===== config.mk =====
export PLATFORM = ihp-sg13g2
export DESIGN_NAME = sqrt_fp_unit
export DESIGN_NICKNAME = d
export VERILOG_FILES = /design/src/rtl/sqrt_fp_unit.sv
export SDC_FILE = /design/constraint.sdc
export NUM_CORES = 1
export LEC_CHECK = 0
export ABC_AREA = 1
export BUFFER_PORTS_ARGS = -buffer_cell sg13g2_buf_2
export CORE_ASPECT_RATIO = 0.5
export CORE_UTILIZATION = 43
export CTS_BUF_LIST = sg13g2_buf_8
export CTS_CLUSTER_SIZE = 5
export DETAILED_ROUTE_END_ITERATION = 10
export GPL_ROUTABILITY_DRIVEN = 0
export HOLD_SLACK_MARGIN = 0.1
export PLACE_DENSITY = 0.68
export SLEW_MARGIN = 30
export SYNTH_ARGS = -nofsm -noshare
export SYNTH_HDL_FRONTEND = slang
export SYNTH_SLANG_ARGS = --single-unit

===== constraint.sdc =====
create_clock -name clk -period 5.9 [get_ports clk]
set_input_delay 0.295 -clock clk [delete_from_list [all_inputs] [get_ports clk]]
set_output_delay 0.295 -clock clk [all_outputs]
set_load 0.01 [all_outputs]

===== src/rtl/sqrt_fp_unit.sv =====
// sqrt_fp_unit: iterative sqrt / inverse-sqrt coprocessor for an 8-bit
// mantissa, 8-bit signed exponent format. Inverse sqrt first forms
// floor(2^21 / (m*k)) with a bit-serial restoring divider, then both ops
// share one bit-serial non-restoring integer square root.
module sqrt_fp_unit (
  input  logic              clk,
  input  logic              rst,
  input  logic              DoSqrt_i,
  input  logic              DoInvSqrt_i,
  input  logic              s_i,
  input  logic [7:0]        m_i,
  input  logic signed [7:0] e_i,
  output logic              s_o,
  output logic [7:0]        m_o,
  output logic signed [7:0] e_o,
  output logic              valid_o
);

  typedef enum logic [1:0] {IDLE, DIV, SQRT, DONE} state_t;

  state_t state, state_nxt;

  // Latched operand and op type
  logic              inv_q;
  logic              sgn_q;
  logic [7:0]        man_q;
  logic signed [7:0] exp_q;
  logic [4:0]        cnt;

  // Restoring divider state
  logic [8:0]  dvs_q;
  logic [9:0]  rem_q;
  logic [15:0] quo_q;
  logic        ovf_q;

  // Non-restoring isqrt state
  logic [15:0]        rad_q;
  logic signed [13:0] r_q;
  logic [7:0]         q_q;

  // Quotient overflow (divisor <= 32, including zero) saturates to all ones;
  // the zero-divisor case lands on 0xFFFF through the same rule.
  function automatic logic [15:0] sat_quot(input logic ovf, input logic [15:0] quo);
    return ovf ? 16'hFFFF : quo;
  endfunction

  logic       start, accept, go_inv;
  logic [8:0] dvs_in;

  assign start  = DoSqrt_i | DoInvSqrt_i;
  assign accept = start && ((state == IDLE) || (state == DONE));
  assign go_inv = DoInvSqrt_i & ~DoSqrt_i;
  // m*k with k = 2 for odd exponents
  assign dvs_in = e_i[0] ? {m_i, 1'b0} : {1'b0, m_i};

  // Divider step: shift in a zero, subtract when the divisor fits
  logic [9:0]  rem_sh, rem_nx;
  logic        div_ge;
  logic [15:0] quo_nx;

  assign rem_sh = rem_q << 1;
  assign div_ge = (rem_sh >= {1'b0, dvs_q});
  assign rem_nx = div_ge ? (rem_sh - {1'b0, dvs_q}) : rem_sh;
  assign quo_nx = {quo_q[14:0], div_ge};

  // isqrt step: bring down two radicand bits, add or subtract the trial
  // term depending on the sign of the running remainder
  logic signed [13:0] r_sh, r_nx;
  logic [7:0]         q_nx;

  assign r_sh = (r_q <<< 2) + $signed({12'd0, rad_q[15:14]});
  assign r_nx = r_q[13] ? (r_sh + $signed({4'd0, q_q, 2'b11}))
                        : (r_sh - $signed({4'd0, q_q, 2'b01}));
  assign q_nx = {q_q[6:0], ~r_nx[13]};

  // Exponent halving and sqrt radicand P = m*128*k
  logic signed [7:0] half_e, neg_half_e;
  logic [15:0]       sqrt_rad;

  assign half_e     = exp_q >>> 1;
  assign neg_half_e = -half_e;
  assign sqrt_rad   = exp_q[0] ? {man_q, 8'd0} : {1'b0, man_q, 7'd0};

  // State register
  always_ff @(posedge clk or posedge rst) begin
    if (rst) state <= IDLE;
    else     state <= state_nxt;
  end

  // Next-state logic: DIV runs 16 steps, SQRT runs a load cycle plus 8 steps
  always_comb begin
    state_nxt = state;
    case (state)
      IDLE, DONE: if (start) state_nxt = go_inv ? DIV : SQRT;
      DIV:        if (cnt == 5'd15) state_nxt = SQRT;
      SQRT:       if (cnt == 5'd8) state_nxt = DONE;
      default:    state_nxt = IDLE;
    endcase
  end

  // Operand capture, divider and isqrt iterations, result registers
  always_ff @(posedge clk or posedge rst) begin
    if (rst) begin
      inv_q   <= 1'b0;
      sgn_q   <= 1'b0;
      man_q   <= '0;
      exp_q   <= '0;
      cnt     <= '0;
      dvs_q   <= '0;
      rem_q   <= '0;
      quo_q   <= '0;
      ovf_q   <= 1'b0;
      rad_q   <= '0;
      r_q     <= '0;
      q_q     <= '0;
      s_o     <= 1'b0;
      m_o     <= '0;
      e_o     <= '0;
      valid_o <= 1'b0;
    end else if (accept) begin
      inv_q   <= go_inv;
      sgn_q   <= s_i;
      man_q   <= m_i;
      exp_q   <= e_i;
      cnt     <= '0;
      // dividend 2^21 = 32 * 2^16: start the partial remainder at 32
      dvs_q   <= dvs_in;
      rem_q   <= 10'd32;
      quo_q   <= '0;
      ovf_q   <= (dvs_in <= 9'd32);
      valid_o <= 1'b0;
    end else begin
      case (state)
        DIV: begin
          rem_q <= rem_nx;
          quo_q <= quo_nx;
          cnt   <= (cnt == 5'd15) ? 5'd0 : cnt + 5'd1;
        end
        SQRT: begin
          if (cnt == 5'd0) begin
            rad_q <= inv_q ? sat_quot(ovf_q, quo_q) : sqrt_rad;
            r_q   <= '0;
            q_q   <= '0;
            cnt   <= 5'd1;
          end else begin
            rad_q <= rad_q << 2;
            r_q   <= r_nx;
            q_q   <= q_nx;
            cnt   <= cnt + 5'd1;
            if (cnt == 5'd8) begin
              cnt     <= '0;
              m_o     <= q_nx;
              e_o     <= inv_q ? neg_half_e : half_e;
              s_o     <= sgn_q;
              valid_o <= 1'b1;
            end
          end
        end
        default: ;
      endcase
    end
  end

endmodule


After elaboration in Yosys (flattened, before gate mapping)
Cells that the tools add are included.

Flip-flop bits (word level): 116. Bits in latches: 0. Bits in writable memories: 0. Memory bits (read-only): 0. Input port bits: 21. Output and inout bits: 18. Word-level logic and storage cells: 81. Memories kept: 0.

$add $sub $neg: 6. $mul: 0. Div/mod/pow operators: 0. $lt $le $gt $ge: 2. Equality and inequality tests: 9. Shift operators: 0. Multiplexer cells: 28. Bitwise logic cells: 6. Reductions and logical operators: 13.

Operator list (count): 16-bit two-way mux (6); 9-bit two-way mux (4); 14-bit two-way mux (2); 5-bit two-way mux (4); 8-bit two-way mux (2); 14-bit by 11-bit adder with 14-bit output (1); 14-bit by 3-bit adder with 14-bit output (1); 14-bit by 11-bit subtractor with 14-bit output (1); 5-bit by 4-bit == test with 1-bit output, second input constant (2); 10-bit by 9-bit >= comparator with 1-bit output (1); 5-bit one-hot mux with 2 select lines (1); 9-bit by 6-bit less-or-equal comparator with 1-bit output, second input constant (1); 9-bit subtractor (1); 2-bit two-way mux (4); 2-bit != test, second input constant (4); 7-bit negator with 8-bit output (1); 2-bit one-hot mux with 3 select lines (1); 3-bit AND reduction (2); 2-bit nonzero test (3); 5-bit by 1-bit adder with 5-bit output, second input constant (1); 5-bit logical NOT (1); 2-bit == test, second input constant (2); 1-bit two-way mux (4); 1-bit inverter (4); 10 further kinds (10).

Depth between registers and ports, before layout
Gate-level depths: netlist (run 1).

Word-level depth: 5. Mapped depth: 20. Depth with buffers taken out: 19.

Worst setup path after synthesis (run 1)
No wires, ideal clock.

Kind: reg-to-reg. Start: register rem_q[0]. End: register rem_q[8]. Setup time: 127 ps. Arrival: 1421 ps. Required time: 5773 ps. Slack: 4353 ps. Stages on the path, launching flop included: 20. Path buffers: 2. Period minus slack after synthesis: 1547 ps. Path through: dfrbpq_1 -> xnor2_1 -> nand2_1 -> o21ai_1 -> nand2_2 -> o21ai_1 -> nand2_2 -> nand2_2 -> nand2_2 -> nand2_2 -> nand2_2 -> nand2_2 -> nand2_2 -> nand3_1 -> nand3_1 -> nand3_1 -> buf_8 -> buf_16 -> nor2b_2 -> o21ai_1.

Cells in the longest elaborated chain, start to end: 4. Elaborated cells between the ends (all ways): 5. Those cells by class: 1 x add/sub; 1 x order compare; 3 x mux.

Ends and longest elaborated chain: from (decl) (RTL line 32) `logic [9:0] rem_q;`; from (signal assigned) (RTL line 135) `rem_q <= rem_nx;`; 9-bit subtractor / 10-bit by 9-bit >= comparator with 1-bit output (equally long branches) (RTL line 63, 62); 9-bit two-way mux (*) (RTL line 63) `assign rem_nx = div_ge ? (rem_sh - {1'b0, dvs_q}) : rem_sh;`; 9-bit two-way mux (*) (RTL line 133) `case (state)`; 9-bit two-way mux (*) (RTL line 120) `end else if (accept) begin`.

Every way passes the cells marked *; elsewhere a longest branch is shown, timed or not. The select of a mux whose other input is x is not followed. A chain may end at the register's enable or synchronous reset.

Worst setup path in the final report (run 1)
Start: register r_q[13]. End: register q_q[0].

Cells in the longest elaborated chain, start to end: 3.

Ends and longest elaborated chain: from (decl) (RTL line 38) `logic signed [13:0] r_q;`; from (signal assigned) (RTL line 147) `r_q <= r_nx;`; 14-bit two-way mux (RTL line 72) `assign r_nx = r_q[13] ? (r_sh + $signed({4'd0, q_q, 2'b11}))`; 1-bit inverter (RTL line 74) `assign q_nx = {q_q[6:0], ~r_nx[13]};`; 8-bit two-way mux (RTL line 140) `if (cnt == 5'd0) begin`; to (signal assigned) (RTL line 148) `q_q <= q_nx;`; to (decl) (RTL line 39) `logic [7:0] q_q;`.

Every way passes these cells.

==> reports/results.txt, run 1 <==
total negative slack: 0 ns
Compound-Gate Fraction of Synth Area: 0.153
DR iter-0 viols: 209
largest net degree at the start of global routing: 17
post-synthesis mux area share: 0.00506
leakage: 0.831 uW
Clock Latency Late Sink: 0.30 ns
total die area: 38000 um^2
Least-Margin Pin Slew: 0.319 ns
Detail Route Antenna Nets: 0
synthesized flop and latch total: 115
root buffer cell: buf_8
Core ar.: 24500 um^2
cts bufs inserted: 49
Slew Limit Fails: 0
Worst Reg2Reg Path Length in Cells: 18
Setup Skew: 0.00754 ns
post-synthesis simple-gate area fraction: 0.191
syn_area_per_cell: 15.0 um^2
Rel. slew slack: 0.873
Ant. Diodes: 0
Buffers on Ports: 38
Worst setup endpoint: q_q[0]$_DFFE_PP0P_
critical path peak fanout: 8
first-pass GRT wire length: 29900 um
Final Net Count: 847
commonest non-fill, non-tap cell in the layout: nand2_1
reg-to-reg endpoint: q_q[0]$_DFFE_PP0P_
CP max stage cell: dfrbpq_1
fmax: 503 MHz
XOR/XNOR Fraction of Synth Area: 0.0458
Well Taps: 0
sequential area share after synthesis: 0.523
I/O pin cnt: 39
Reg clk slew, reported paths: 0.02 ns
total track usage: 0.0641
Post CTS Setup Buffer Count: 0
Multi-input gate area: 4260 um^2
Arr. time, crit path: 2.16 ns
register area: 5630 um^2
Post-CTS Hold Fix Bufs: 0
vias post-DR: 4789
Synth cell types: 28
most frequent CP cell: nand2_2
CP Capture Type: register
max_cap viols: 0
Sink Count: 115
CP peak stage delay: 0.28 ns
min cycle time layout: 1.99 ns
initial antenna violation count: 0
CP Class: register to register
Worst Setup Start Kind: register
largest family of logic cells by synthesized area: simple AND/OR/NAND/NOR gates
period utilization: 0.337
failing checks: fanout limit
gr ovfl total: 0
max-fanout violation count: 1
cell count after synthesis: 719
Mapped Area: 10800 um^2
CP startpoint: r_q[13]$_DFFE_PP0P_
Reg2Reg Launch Point: r_q[13]$_DFFE_PP0P_
row count: 29
most frequent cells in the layout: nand2_1 (128), inv_1 (116), dfrbpq_1 (115), o21ai_1 (103), nor2_1 (51)
CP required: 6.08 ns
Worst VDD drop: 6.83 mV
crit path cell chain: buf_1 -> xnor2_1 -> xnor2_1 -> o21ai_1 -> nand2_2 -> nand2_2 -> nand2_2 -> nand3_1 -> nand3_1 -> nand2_2 -> nand2_2 -> nand2_2 -> nand2_2 -> nand2_1 -> nand3_1 -> nand2_2 -> nand2_2 -> nand2_2
DRC Markers: 0
number of global-route vias before repair: 5130
drt total wl: 17800 um
Tightest Hold Check Type: input pin to register
Hold Violations, Final: 0
Syn-to-layout area delta: 15.1%
Pwr per Cell Area: 280 nW/um^2
final total power: 3470 uW
Die X: 259 um
CTS resizes: 0
drt via density: 5.72
Initial Utilization: 0.440
Avg WL per Cell: 21.2 um
status: finished with violations
DP Wirelength: 13200 um
flop2flop setup slack: 3.91 ns
share of post-route cells with drive strength above 1: 0.136
Pre-antenna DRT Iters: 4
RSZ-0062 raised after global routing: false
H-tree Lvls: 5
# fillers: 1374
clock buffer depth: 3
Synth Net Count: 740
die height: 147 um
Final setup viols: 0
CTS tree: done
yosys warns: 1
==> cell families (layout without fill, tap and decap cells) <==
kind of cell	Yosys count	count (layout)
buf+inv	136	254
mux	3	3
xor+xnor	34	34
flops	115	115
compound gates	174	174
simple gates	257	257
==> power breakdown <==
part | switching [uW] | internal [uW]
sequential | 107 | 1430
clock | 279 | 612
combinational | 651 | 387
==> how the worst min path moves through the flow <==
stage	startpoint	endpoint	slack, ns	cells after the start
final	e_i[5]	exp_q[5]$_DFFE_PP0P_	0.17	3
after global routing	e_i[4]	exp_q[4]$_DFFE_PP0P_	0.14	3
after CTS	e_i[6]	exp_q[6]$_DFFE_PP0P_	0.16	3
after detailed placement	quo_q[13]$_DFFE_PP0P_	quo_q[13]$_DFFE_PP0P_	0.28	2
after global placement	quo_q[1]$_DFFE_PP0P_	quo_q[1]$_DFFE_PP0P_	0.28	2
after floorplan	rad_q[9]$_DFFE_PP0P_	rad_q[9]$_DFFE_PP0P_	0.27	2
==> routing by layer <==
metal | vias to the layer above | share of wire | wire length, um | global-route usage
Metal3 | 59 | 0.45 | 8020 | 0.111
Metal4 | 0 | 0.014 | 241 | 0
Metal5 | - | 0 | 0 | 0
Metal2 | 2102 | 0.53 | 9500 | 0.149
Metal1 | 2628 | - | - | -
==> layout make-up <==
cell class,instances,share of cell area
clock buffer,49,0.0933
clock inverter,13,0.00571
inverter,104,0.0458
multi-input combinational,468,0.344
sequential,115,0.455
timing repair buffer,88,0.0571
==> Yosys cell counts <==
| master | instances | area, um^2 |
|---|---|---|
| mux2_1 | 3 | 54.4 |
| nand2_1 | 128 | 929 |
| nor2_1 | 51 | 370 |
| nand2_2 | 23 | 250 |
| buf_2 | 2 | 18.1 |
| a22oi_1 | 21 | 228 |
| nand4_1 | 2 | 21.8 |
| xor2_1 | 2 | 29.0 |
| a21oi_2 | 2 | 29.0 |
| nand2b_1 | 13 | 118 |
| a21oi_1 | 42 | 381 |
| dfrbpq_1 | 115 | 5630 |
| nor2b_2 | 1 | 12.7 |
| a221oi_1 | 1 | 14.5 |
| xnor2_1 | 32 | 464 |
| nor3_1 | 5 | 45.4 |
| o21ai_1 | 103 | 934 |
| inv_1 | 103 | 561 |
| or2_1 | 1 | 9.07 |
| buf_1 | 27 | 196 |
| a21o_1 | 5 | 63.5 |
| nor2b_1 | 3 | 27.2 |
| and2_1 | 3 | 27.2 |
| buf_8 | 2 | 47.2 |
| buf_16 | 1 | 45.4 |
| inv_2 | 1 | 7.26 |
| nand3b_1 | 1 | 12.7 |
| nand3_1 | 26 | 236 |
==> worst max-delay path: cells and delay by family, from the launching register on <==
family / cells / cell delay [ns]
and+or+nand+nor: 14 / 0.91
DFF: 1 / 0.28
AOI/OAI and AO/OA: 1 / 0.15
buffers and inverters: 1 / 0.25
xor gates and xnor gates: 2 / 0.30
==> registers in the layout, indices dropped and copies added (netlist names) <==
| signal | cells |
|---|---|
| cnt | 5 |
| dvs_q | 9 |
| e_o | 8 |
| exp_q | 8 |
| inv_q | 1 |
| m_o | 8 |
| man_q | 8 |
| ovf_q | 1 |
| q_q | 8 |
| quo_q | 16 |
| r_q | 13 |
| rad_q | 16 |
| rem_q | 9 |
| s_o | 1 |
| sgn_q | 1 |
| state | 2 |
| valid_o | 1 |
==> through the flow <==
stage               instances   util  setup WS [ns]  hold WS (ns)  area, um^2
finish                    837  0.507           3.91         0.175       12400
global route              837  0.507           3.67         0.144       12400
CTS                       837  0.507           3.92         0.160       12400
detailed placement        775  0.456           3.92         0.282       11200
global placement          775  0.456           4.00         0.280       11200
floorplan                 719      -           3.43         0.266       10800
Power figures use the tool's default switching activity.
==> run 2: changes to the inputs <==
==> constraint.sdc (replaced) <==
create_clock -name clk -period 2 [get_ports clk]
set_input_delay 0.1 -clock clk [delete_from_list [all_inputs] [get_ports clk]]
set_output_delay 0.1 -clock clk [all_outputs]
set_load 0.01 [all_outputs]
==> run 2 against run 1 <==
The run still ends with fanout limit unresolved. Setup slack lost 3.7 ns. Flip-flop and latch count is the same. Combinational power grew to 3.1 times the previous value. Routed wire length grew 5.8%. Worst hold slack gained 0.11 ns. Sequential power grew to 3.0 times the previous value. Largest cell class unchanged. Global-route usage grew 0.33 points. Clock power grew to 3.0 times the previous value. First-iteration DRC count grew 46%. Die area is the same. Register-to-register slack lost 3.7 ns. Via count grew 4.1%.
==> reports/results.txt, run 2 (same netlist as run 1, synthesis figures left out) <==
status: finished with violations
failing checks: fanout limit
DRC Markers: 0 (unchanged)
min cycle time layout: 1.82 ns (-0.164 ns)
Reg2Reg Launch Point: rem_q[0]$_DFFE_PP0P_
flop2flop setup slack: 0.18 ns (-3.74 ns)
Clock Latency Late Sink: 0.30 ns (about the same)
Detail Route Antenna Nets: 0 (unchanged)
CP peak stage delay: 0.21 ns (-0.07 ns)
root buffer cell: buf_8
CP Capture Type: register
Die X: 259 um (unchanged)
Pwr per Cell Area: 812 nW/um^2 (+190%)
Arr. time, crit path: 1.99 ns (-0.17 ns)
Sink Count: 115 (unchanged)
Setup Skew: 0.00968 ns (+0.00215 ns)
Least-Margin Pin Slew: 0.296 ns (-0.0228 ns)
placed insts: 783 (+1.0%)
CP startpoint: rem_q[0]$_DFFE_PP0P_
Worst Setup Start Kind: register
Worst VDD drop: 10.5 mV (+53%)
most frequent cells in the layout: nand2_1 (128), inv_1 (115), dfrbpq_1 (115), o21ai_1 (103), buf_1 (59)
biggest regs: quo_q x16, rad_q x16, r_q x13
Pre-antenna DRT Iters: 4 (unchanged)
Placed Area: 11200 um^2 (+0.62%)
drt via density: 5.73 (+0.18%)
CP max stage cell: dfrbpq_1
Slew Limit Fails: 0 (unchanged)
drt total wl: 18800 um (+5.8%)
Final Net Count: 880 (+3.9%)
Buffers on Ports: 38 (unchanged)
Syn-to-layout area delta: 19.3%
Reg clk slew, reported paths: 0.02 ns (about the same)
Final setup viols: 0 (unchanged)
reg-to-reg endpoint: rem_q[0]$_DFFE_PP0P_
final total power: 10400 uW (+200%)
crit path cell chain: xnor2_1 -> nand2_1 -> o21ai_1 -> nand2_2 -> o21ai_1 -> nand2_2 -> nand2_2 -> nand2_2 -> nand2_2 -> nand2_2 -> nand2_2 -> nand2_2 -> nand3_1 -> nand3_1 -> nand3_1 -> buf_4 -> buf_1 -> nand2_2 -> o21ai_1
# fillers: 1378 (+0.29%)
final cell count without fillers: 870 (+3.9%)
share of post-route cells with drive strength above 1: 0.136 (-0.000569)
Core ar.: 24500 um^2 (unchanged)
total die area: 38000 um^2 (unchanged)
hold path cells: 2 (-1)
row count: 29 (unchanged)
most frequent CP cell: nand2_2
leakage: 0.805 uW (-3.2%)
DP Wirelength: 13300 um (+1.3%)
register area: 5630 um^2 (unchanged)
initial antenna violation count: 0 (unchanged)
clock buffer depth: 3 (unchanged)
gr ovfl total: 0 (unchanged)
Worst Hold End: m_o[7]$_DFFE_PP0P_
largest net degree at the start of global routing: 17 (unchanged)
Worst Reg2Reg Path Length in Cells: 19 (+1)
CP required: 2.17 ns (-3.91 ns)
vias post-DR: 4987 (+4.1%)
Rel. slew slack: 0.882 (+0.00908)
Tightest Hold Check Type: register to register
Multi-input gate area: 4260 um^2 (unchanged)
period utilization: 0.912 (+0.575)
Well Taps: 0 (unchanged)
max-fanout violation count: 1 (unchanged)
H-tree Lvls: 5 (unchanged)
number of global-route vias before repair: 5104 (-0.51%)
post-route setup slack: 0.176 ns (-3.74 ns)
Hold Violations, Final: 0 (unchanged)
total track usage: 0.0674 (+0.00328)
pre-CTS setup slack: 0.106 ns (-3.82 ns)
commonest non-fill, non-tap cell in the layout: nand2_1
cts bufs inserted: 49 (unchanged)
Worst Hold Launch: m_o[7]$_DFFE_PP0P_
Initial Utilization: 0.440 (unchanged)
first-pass GRT wire length: 30800 um (+3.1%)
die height: 147 um (unchanged)
I/O pin cnt: 39 (unchanged)
Ant. Diodes: 0 (unchanged)
critical path peak fanout: 6 (-2)
fmax: 548 MHz (+9.0%)
DR iter-0 viols: 305 (+46%)
CTS tree: done
Avg WL per Cell: 21.6 um (+1.8%)
fin area: 12800 um^2 (+3.6%)
max_cap viols: 0 (unchanged)
CP Class: register to register
## run 2: cell types whose count changed in the layout (fill, tap and decap cells not counted)
cell,delta
buf_2,+1
buf_1,+9
buf_4,+2
dlygate4sd3_1,+21
inv_2,+1
inv_1,-1
## run 2: where the power goes
group	internal [uW]	switching, uW	total, uW
Sequential	4230	321	4550
Clock	1810	869	2680
Combinational	1240	1960	3200
## run 2: worst max-delay path, delay by kind of cell (launching register included)
family / cells / cell delay [ns]
AND/OR/NAND/NOR: 13 / 0.87
AO/OA/AOI/OAI: 3 / 0.28
flip-flops: 1 / 0.21
buffers and inverters: 2 / 0.20
XOR/XNOR: 1 / 0.14
## run 2: area by class of cell
cell class	count	share of cell area
Multi-Input combinational cell	468	0.332
Clock inverter	13	0.00551
Timing Repair Buffer	121	0.0899
Sequential cell	115	0.439
Clock buffer	49	0.0900
Inverter	104	0.0444
## run 2: what timing repair did
item,4_1_cts,5_1_grt
setup buffers,0,4
setup endpoints to repair,0,5
endpoints found under the hold margin,30,0
hold buffers,21,0
resized for setup,0,0
## run 2: through the flow
step,utilization,TNS (ns),hold slack (ns)
finish,0.525,0,0.285
global placement,0.459,0,0.278
floorplan,-,0,0.206
detailed placement,0.459,0,0.280
global route,0.525,-0.00760,0.303
CTS,0.523,0,0.289
## run 2: worst max path at each step
stage	endpoint	slack (ns)	cells past startpoint
6_report	rem_q[0]$_DFFE_PP0P_	0.18	19
5_1_grt	rem_q[0]$_DFFE_PP0P_	-0.005	19
4_1_cts	rem_q[3]$_DFFE_PP0P_	0.1	19
3_5_place_dp	rem_q[3]$_DFFE_PP0P_	0.11	19
3_3_place_gp	rem_q[3]$_DFFE_PP0P_	0.21	19
2_1_floorplan	rem_q[8]$_DFFE_PP0P_	0.45	19
## run 2: layer usage
metal | vias up | share of wire | wire length, um | track usage
Metal4 | 0 | 0.013 | 239 | 0
Metal1 | 2703 | - | - | -
Metal2 | 2224 | 0.54 | 10100 | 0.163
Metal3 | 60 | 0.45 | 8400 | 0.111
Metal5 | - | 0 | 0 | 0
==> run 3: changes to the inputs <==
--- a/config.mk
+++ b/config.mk
@@ -9,7 +9,7 @@
 export BUFFER_PORTS_ARGS = -buffer_cell sg13g2_buf_2
 export CORE_ASPECT_RATIO = 0.5
 export CORE_UTILIZATION = 43
-export CTS_BUF_LIST = sg13g2_buf_8
+export CTS_BUF_LIST = sg13g2_buf_4 sg13g2_buf_8 sg13g2_buf_16
 export CTS_CLUSTER_SIZE = 5
 export DETAILED_ROUTE_END_ITERATION = 10
 export GPL_ROUTABILITY_DRIVEN = 0
==> run 3 against run 2 <==
Critical path type unchanged. Critical path depth is the same. Design area grew 2.8%. Combinational power is essentially flat. Global-route usage is essentially flat. Sequential power is essentially flat. The flow still finishes with violations (fanout limit). Clock-buffer cell count is the same. Routed wire length grew 0.63%. Worst hold slack lost 0.00085 ns. Register-to-register slack is essentially flat. Clock power grew 25%. Setup slack gained 0.0071 ns. Total power grew 6.6%.
==> reports/results.txt, run 3 (same netlist as run 1, synthesis figures left out) <==
I/O pin cnt: 39 (unchanged)
P_sw: 3270 uW (+3.6%)
Avg WL per Cell: 21.7 um (+0.51%)
root buffer cell: buf_8
gr ovfl total: 0 (unchanged)
Worst Reg2Reg Path Length in Cells: 19 (unchanged)
CP max stage cell: dfrbpq_1
crit path cell chain: xnor2_1 -> nand2_1 -> o21ai_1 -> nand2_2 -> o21ai_1 -> nand2_2 -> nand2_2 -> nand2_2 -> nand2_2 -> nand2_2 -> nand2_2 -> nand2_2 -> nand3_1 -> nand3_1 -> nand3_1 -> buf_4 -> buf_1 -> nand2_2 -> o21ai_1
Die X: 259 um (unchanged)
Metal2 Use GR: 0.159 (-0.00355)
Hold Violations, Final: 0 (unchanged)
cts bufs inserted: 49 (unchanged)
reg-to-reg endpoint: rem_q[0]$_DFFE_PP0P_
Clock Latency Late Sink: 0.36 ns (+0.06 ns)
Worst Hold End: exp_q[1]$_DFFE_PP0P_
most frequent cells in the layout: nand2_1 (128), inv_1 (115), dfrbpq_1 (115), o21ai_1 (103), buf_1 (59)
clock share of power: 0.301 (+0.044)
Buffers on Ports: 38 (unchanged)
critical path peak fanout: 6 (unchanged)
Setup Skew: 0.00822 ns (-0.00146 ns)
row count: 29 (unchanged)
combinational fraction of design power: 0.289 (-0.018)
hold path cells: 4 (+2)
Syn-to-layout area delta: 22.7%
status: finished with violations
Final Net Count: 881 (+0.11%)
GRT Max-Usage Layer: Metal2
CTS tree: done
internal power: 7850 uW (+8.0%)
DRC Markers: 0 (unchanged)
crit path buf inv count: 2 (unchanged)
Worst Setup Start Kind: register
drt total wl: 18900 um (+0.63%)
H-tree Lvls: 5 (unchanged)
WL Metal2: 10100 um (about the same)
post-route setup slack: 0.183 ns (+0.00708 ns)
largest net degree at the start of global routing: 17 (unchanged)
CP Class: register to register
Rel. slew slack: 0.878 (-0.00419)
Sink Count: 115 (unchanged)
initial antenna violation count: 0 (unchanged)
biggest regs: quo_q x16, rad_q x16, r_q x13
max_cap viols: 0 (unchanged)
Worst VDD drop: 10.4 mV (-0.41%)
fmax: 550 MHz (+0.39%)
Worst Hold Launch: e_i[1]
pre-CTS setup slack: 0.106 ns (unchanged)
CP Capture Type: register
Initial Utilization: 0.440 (unchanged)
GR Metal4 Demand/Resource: 0 (unchanged)
min cycle time layout: 1.82 ns (-0.00708 ns)
number of global-route vias before repair: 5105 (+0.020%)
CTS resizes: 0 (unchanged)
Core ar.: 24500 um^2 (unchanged)
Slew Limit Fails: 0 (unchanged)
Reg clk slew, reported paths: 0.02 ns (about the same)
most frequent CP cell: nand2_2
CP peak stage delay: 0.21 ns (about the same)
clock buffer depth: 3 (unchanged)
Least-Margin Pin Slew: 0.307 ns (+0.0105 ns)
leakage: 0.796 uW (-1.1%)
Ant. Diodes: 0 (unchanged)
total die area: 38000 um^2 (unchanged)
Sw Ratio: 0.294 (-0.00869)
Tightest Hold Check Type: input pin to register
CP required: 2.23 ns (+0.06 ns)
Metal3 usage: 0.114 (+0.00218)
crit-path leading delay family: simple AND/OR/NAND/NOR gates
Metal3 routed WL: 8430 um (+0.36%)
Pwr per Cell Area: 842 nW/um^2 (+3.7%)
period utilization: 0.908 (-0.00354)
routed wl Metal4: 336 um (+41%)
share of post-route cells with drive strength above 1: 0.135 (-0.000156)
Reg2Reg Launch Point: rem_q[0]$_DFFE_PP0P_
Pre-antenna DRT Iters: 4 (unchanged)
Detail Route Antenna Nets: 0 (unchanged)
failing checks: fanout limit
commonest non-fill, non-tap cell in the layout: nand2_1
Final setup viols: 0 (unchanged)
total track usage: 0.0672 (-0.000178)
DP Wirelength: 13300 um (unchanged)
DR iter-0 viols: 290 (-4.9%)
die height: 147 um (unchanged)
max-fanout violation count: 1 (unchanged)
flop2flop setup slack: 0.18 ns (about the same)
Arr. time, crit path: 2.05 ns (+0.06 ns)
first-pass GRT wire length: 30800 um (+0.12%)
vias post-DR: 4993 (+0.12%)
drt via density: 5.73 (about the same)
Well Taps: 0 (unchanged)
sequential share of power: 0.409 (-0.027)
total negative slack: 0 ns (unchanged)
-- run 3: how the worst max path moves through the flow --
stage | from | to | slack, ns | cells past startpoint
after floorplan | rem_q[0]$_DFFE_PP0P_ | rem_q[8]$_DFFE_PP0P_ | 0.45 | 19
final | rem_q[0]$_DFFE_PP0P_ | rem_q[0]$_DFFE_PP0P_ | 0.18 | 19
after detailed placement | rem_q[0]$_DFFE_PP0P_ | rem_q[3]$_DFFE_PP0P_ | 0.11 | 19
after global placement | rem_q[0]$_DFFE_PP0P_ | rem_q[3]$_DFFE_PP0P_ | 0.21 | 19
after global routing | rem_q[0]$_DFFE_PP0P_ | rem_q[0]$_DFFE_PP0P_ | -0.004 | 19
after CTS | rem_q[0]$_DFFE_PP0P_ | rem_q[3]$_DFFE_PP0P_ | 0.1 | 19
-- run 3: worst min-delay path, cell delays in order --
cell and delay (ns):
dlygate4sd3_1 0.35, buf_2 0.07, nor2_1 0.03, a21oi_1 0.04
-- run 3: cell type report --
type                    instances  area, um^2
multi-input cells             468        4260
clock buffers                  49        1500
repair buffers                122        1170
fillers                      1339       11300
flip-flops and latches        115        5630
clock inverters                13        70.8
inverters                     104         570
-- run 3: timing repair --
| action | 4_1_cts | 5_1_grt |
|---|---|---|
| endpoints found under the hold margin | 35 | 0 |
| hold buffers | 22 | 0 |
| setup endpoints to repair | 0 | 5 |
| setup buffers | 0 | 4 |
-- run 3: layer usage --
metal   share of wire  vias up
Metal1              -     2697
Metal2           0.54     2232
Metal3           0.45       64
Metal4          0.018        0
Metal5              0        -
-- run 3: power groups by stage --
stage          combinational [uW]  clock [uW]  sequential (uW)
2_1_floorplan                2520           0             4480
3_3_place_gp                 3020           0             4560
3_5_place_dp                 3090           0             4570
4_1_cts                      3150        3370             4550
5_1_grt                      3610        3510             4620
6_report                     3220        3350             4550
-- run 3: through the flow --
| stage | hold slack [ns] | cells | total power (uW) | util | area (um^2) |
|---|---|---|---|---|---|
| 5_1_grt | 0.257 | 871 | 11700 | 0.540 | 13200 |
| 3_3_place_gp | 0.278 | 783 | 7580 | 0.459 | 11200 |
| 3_5_place_dp | 0.280 | 783 | 7660 | 0.459 | 11200 |
| 2_1_floorplan | 0.206 | 719 | 7000 | - | 10800 |
| 4_1_cts | 0.259 | 867 | 11100 | 0.538 | 13200 |
| 6_report | 0.284 | 871 | 11100 | 0.540 | 13200 |
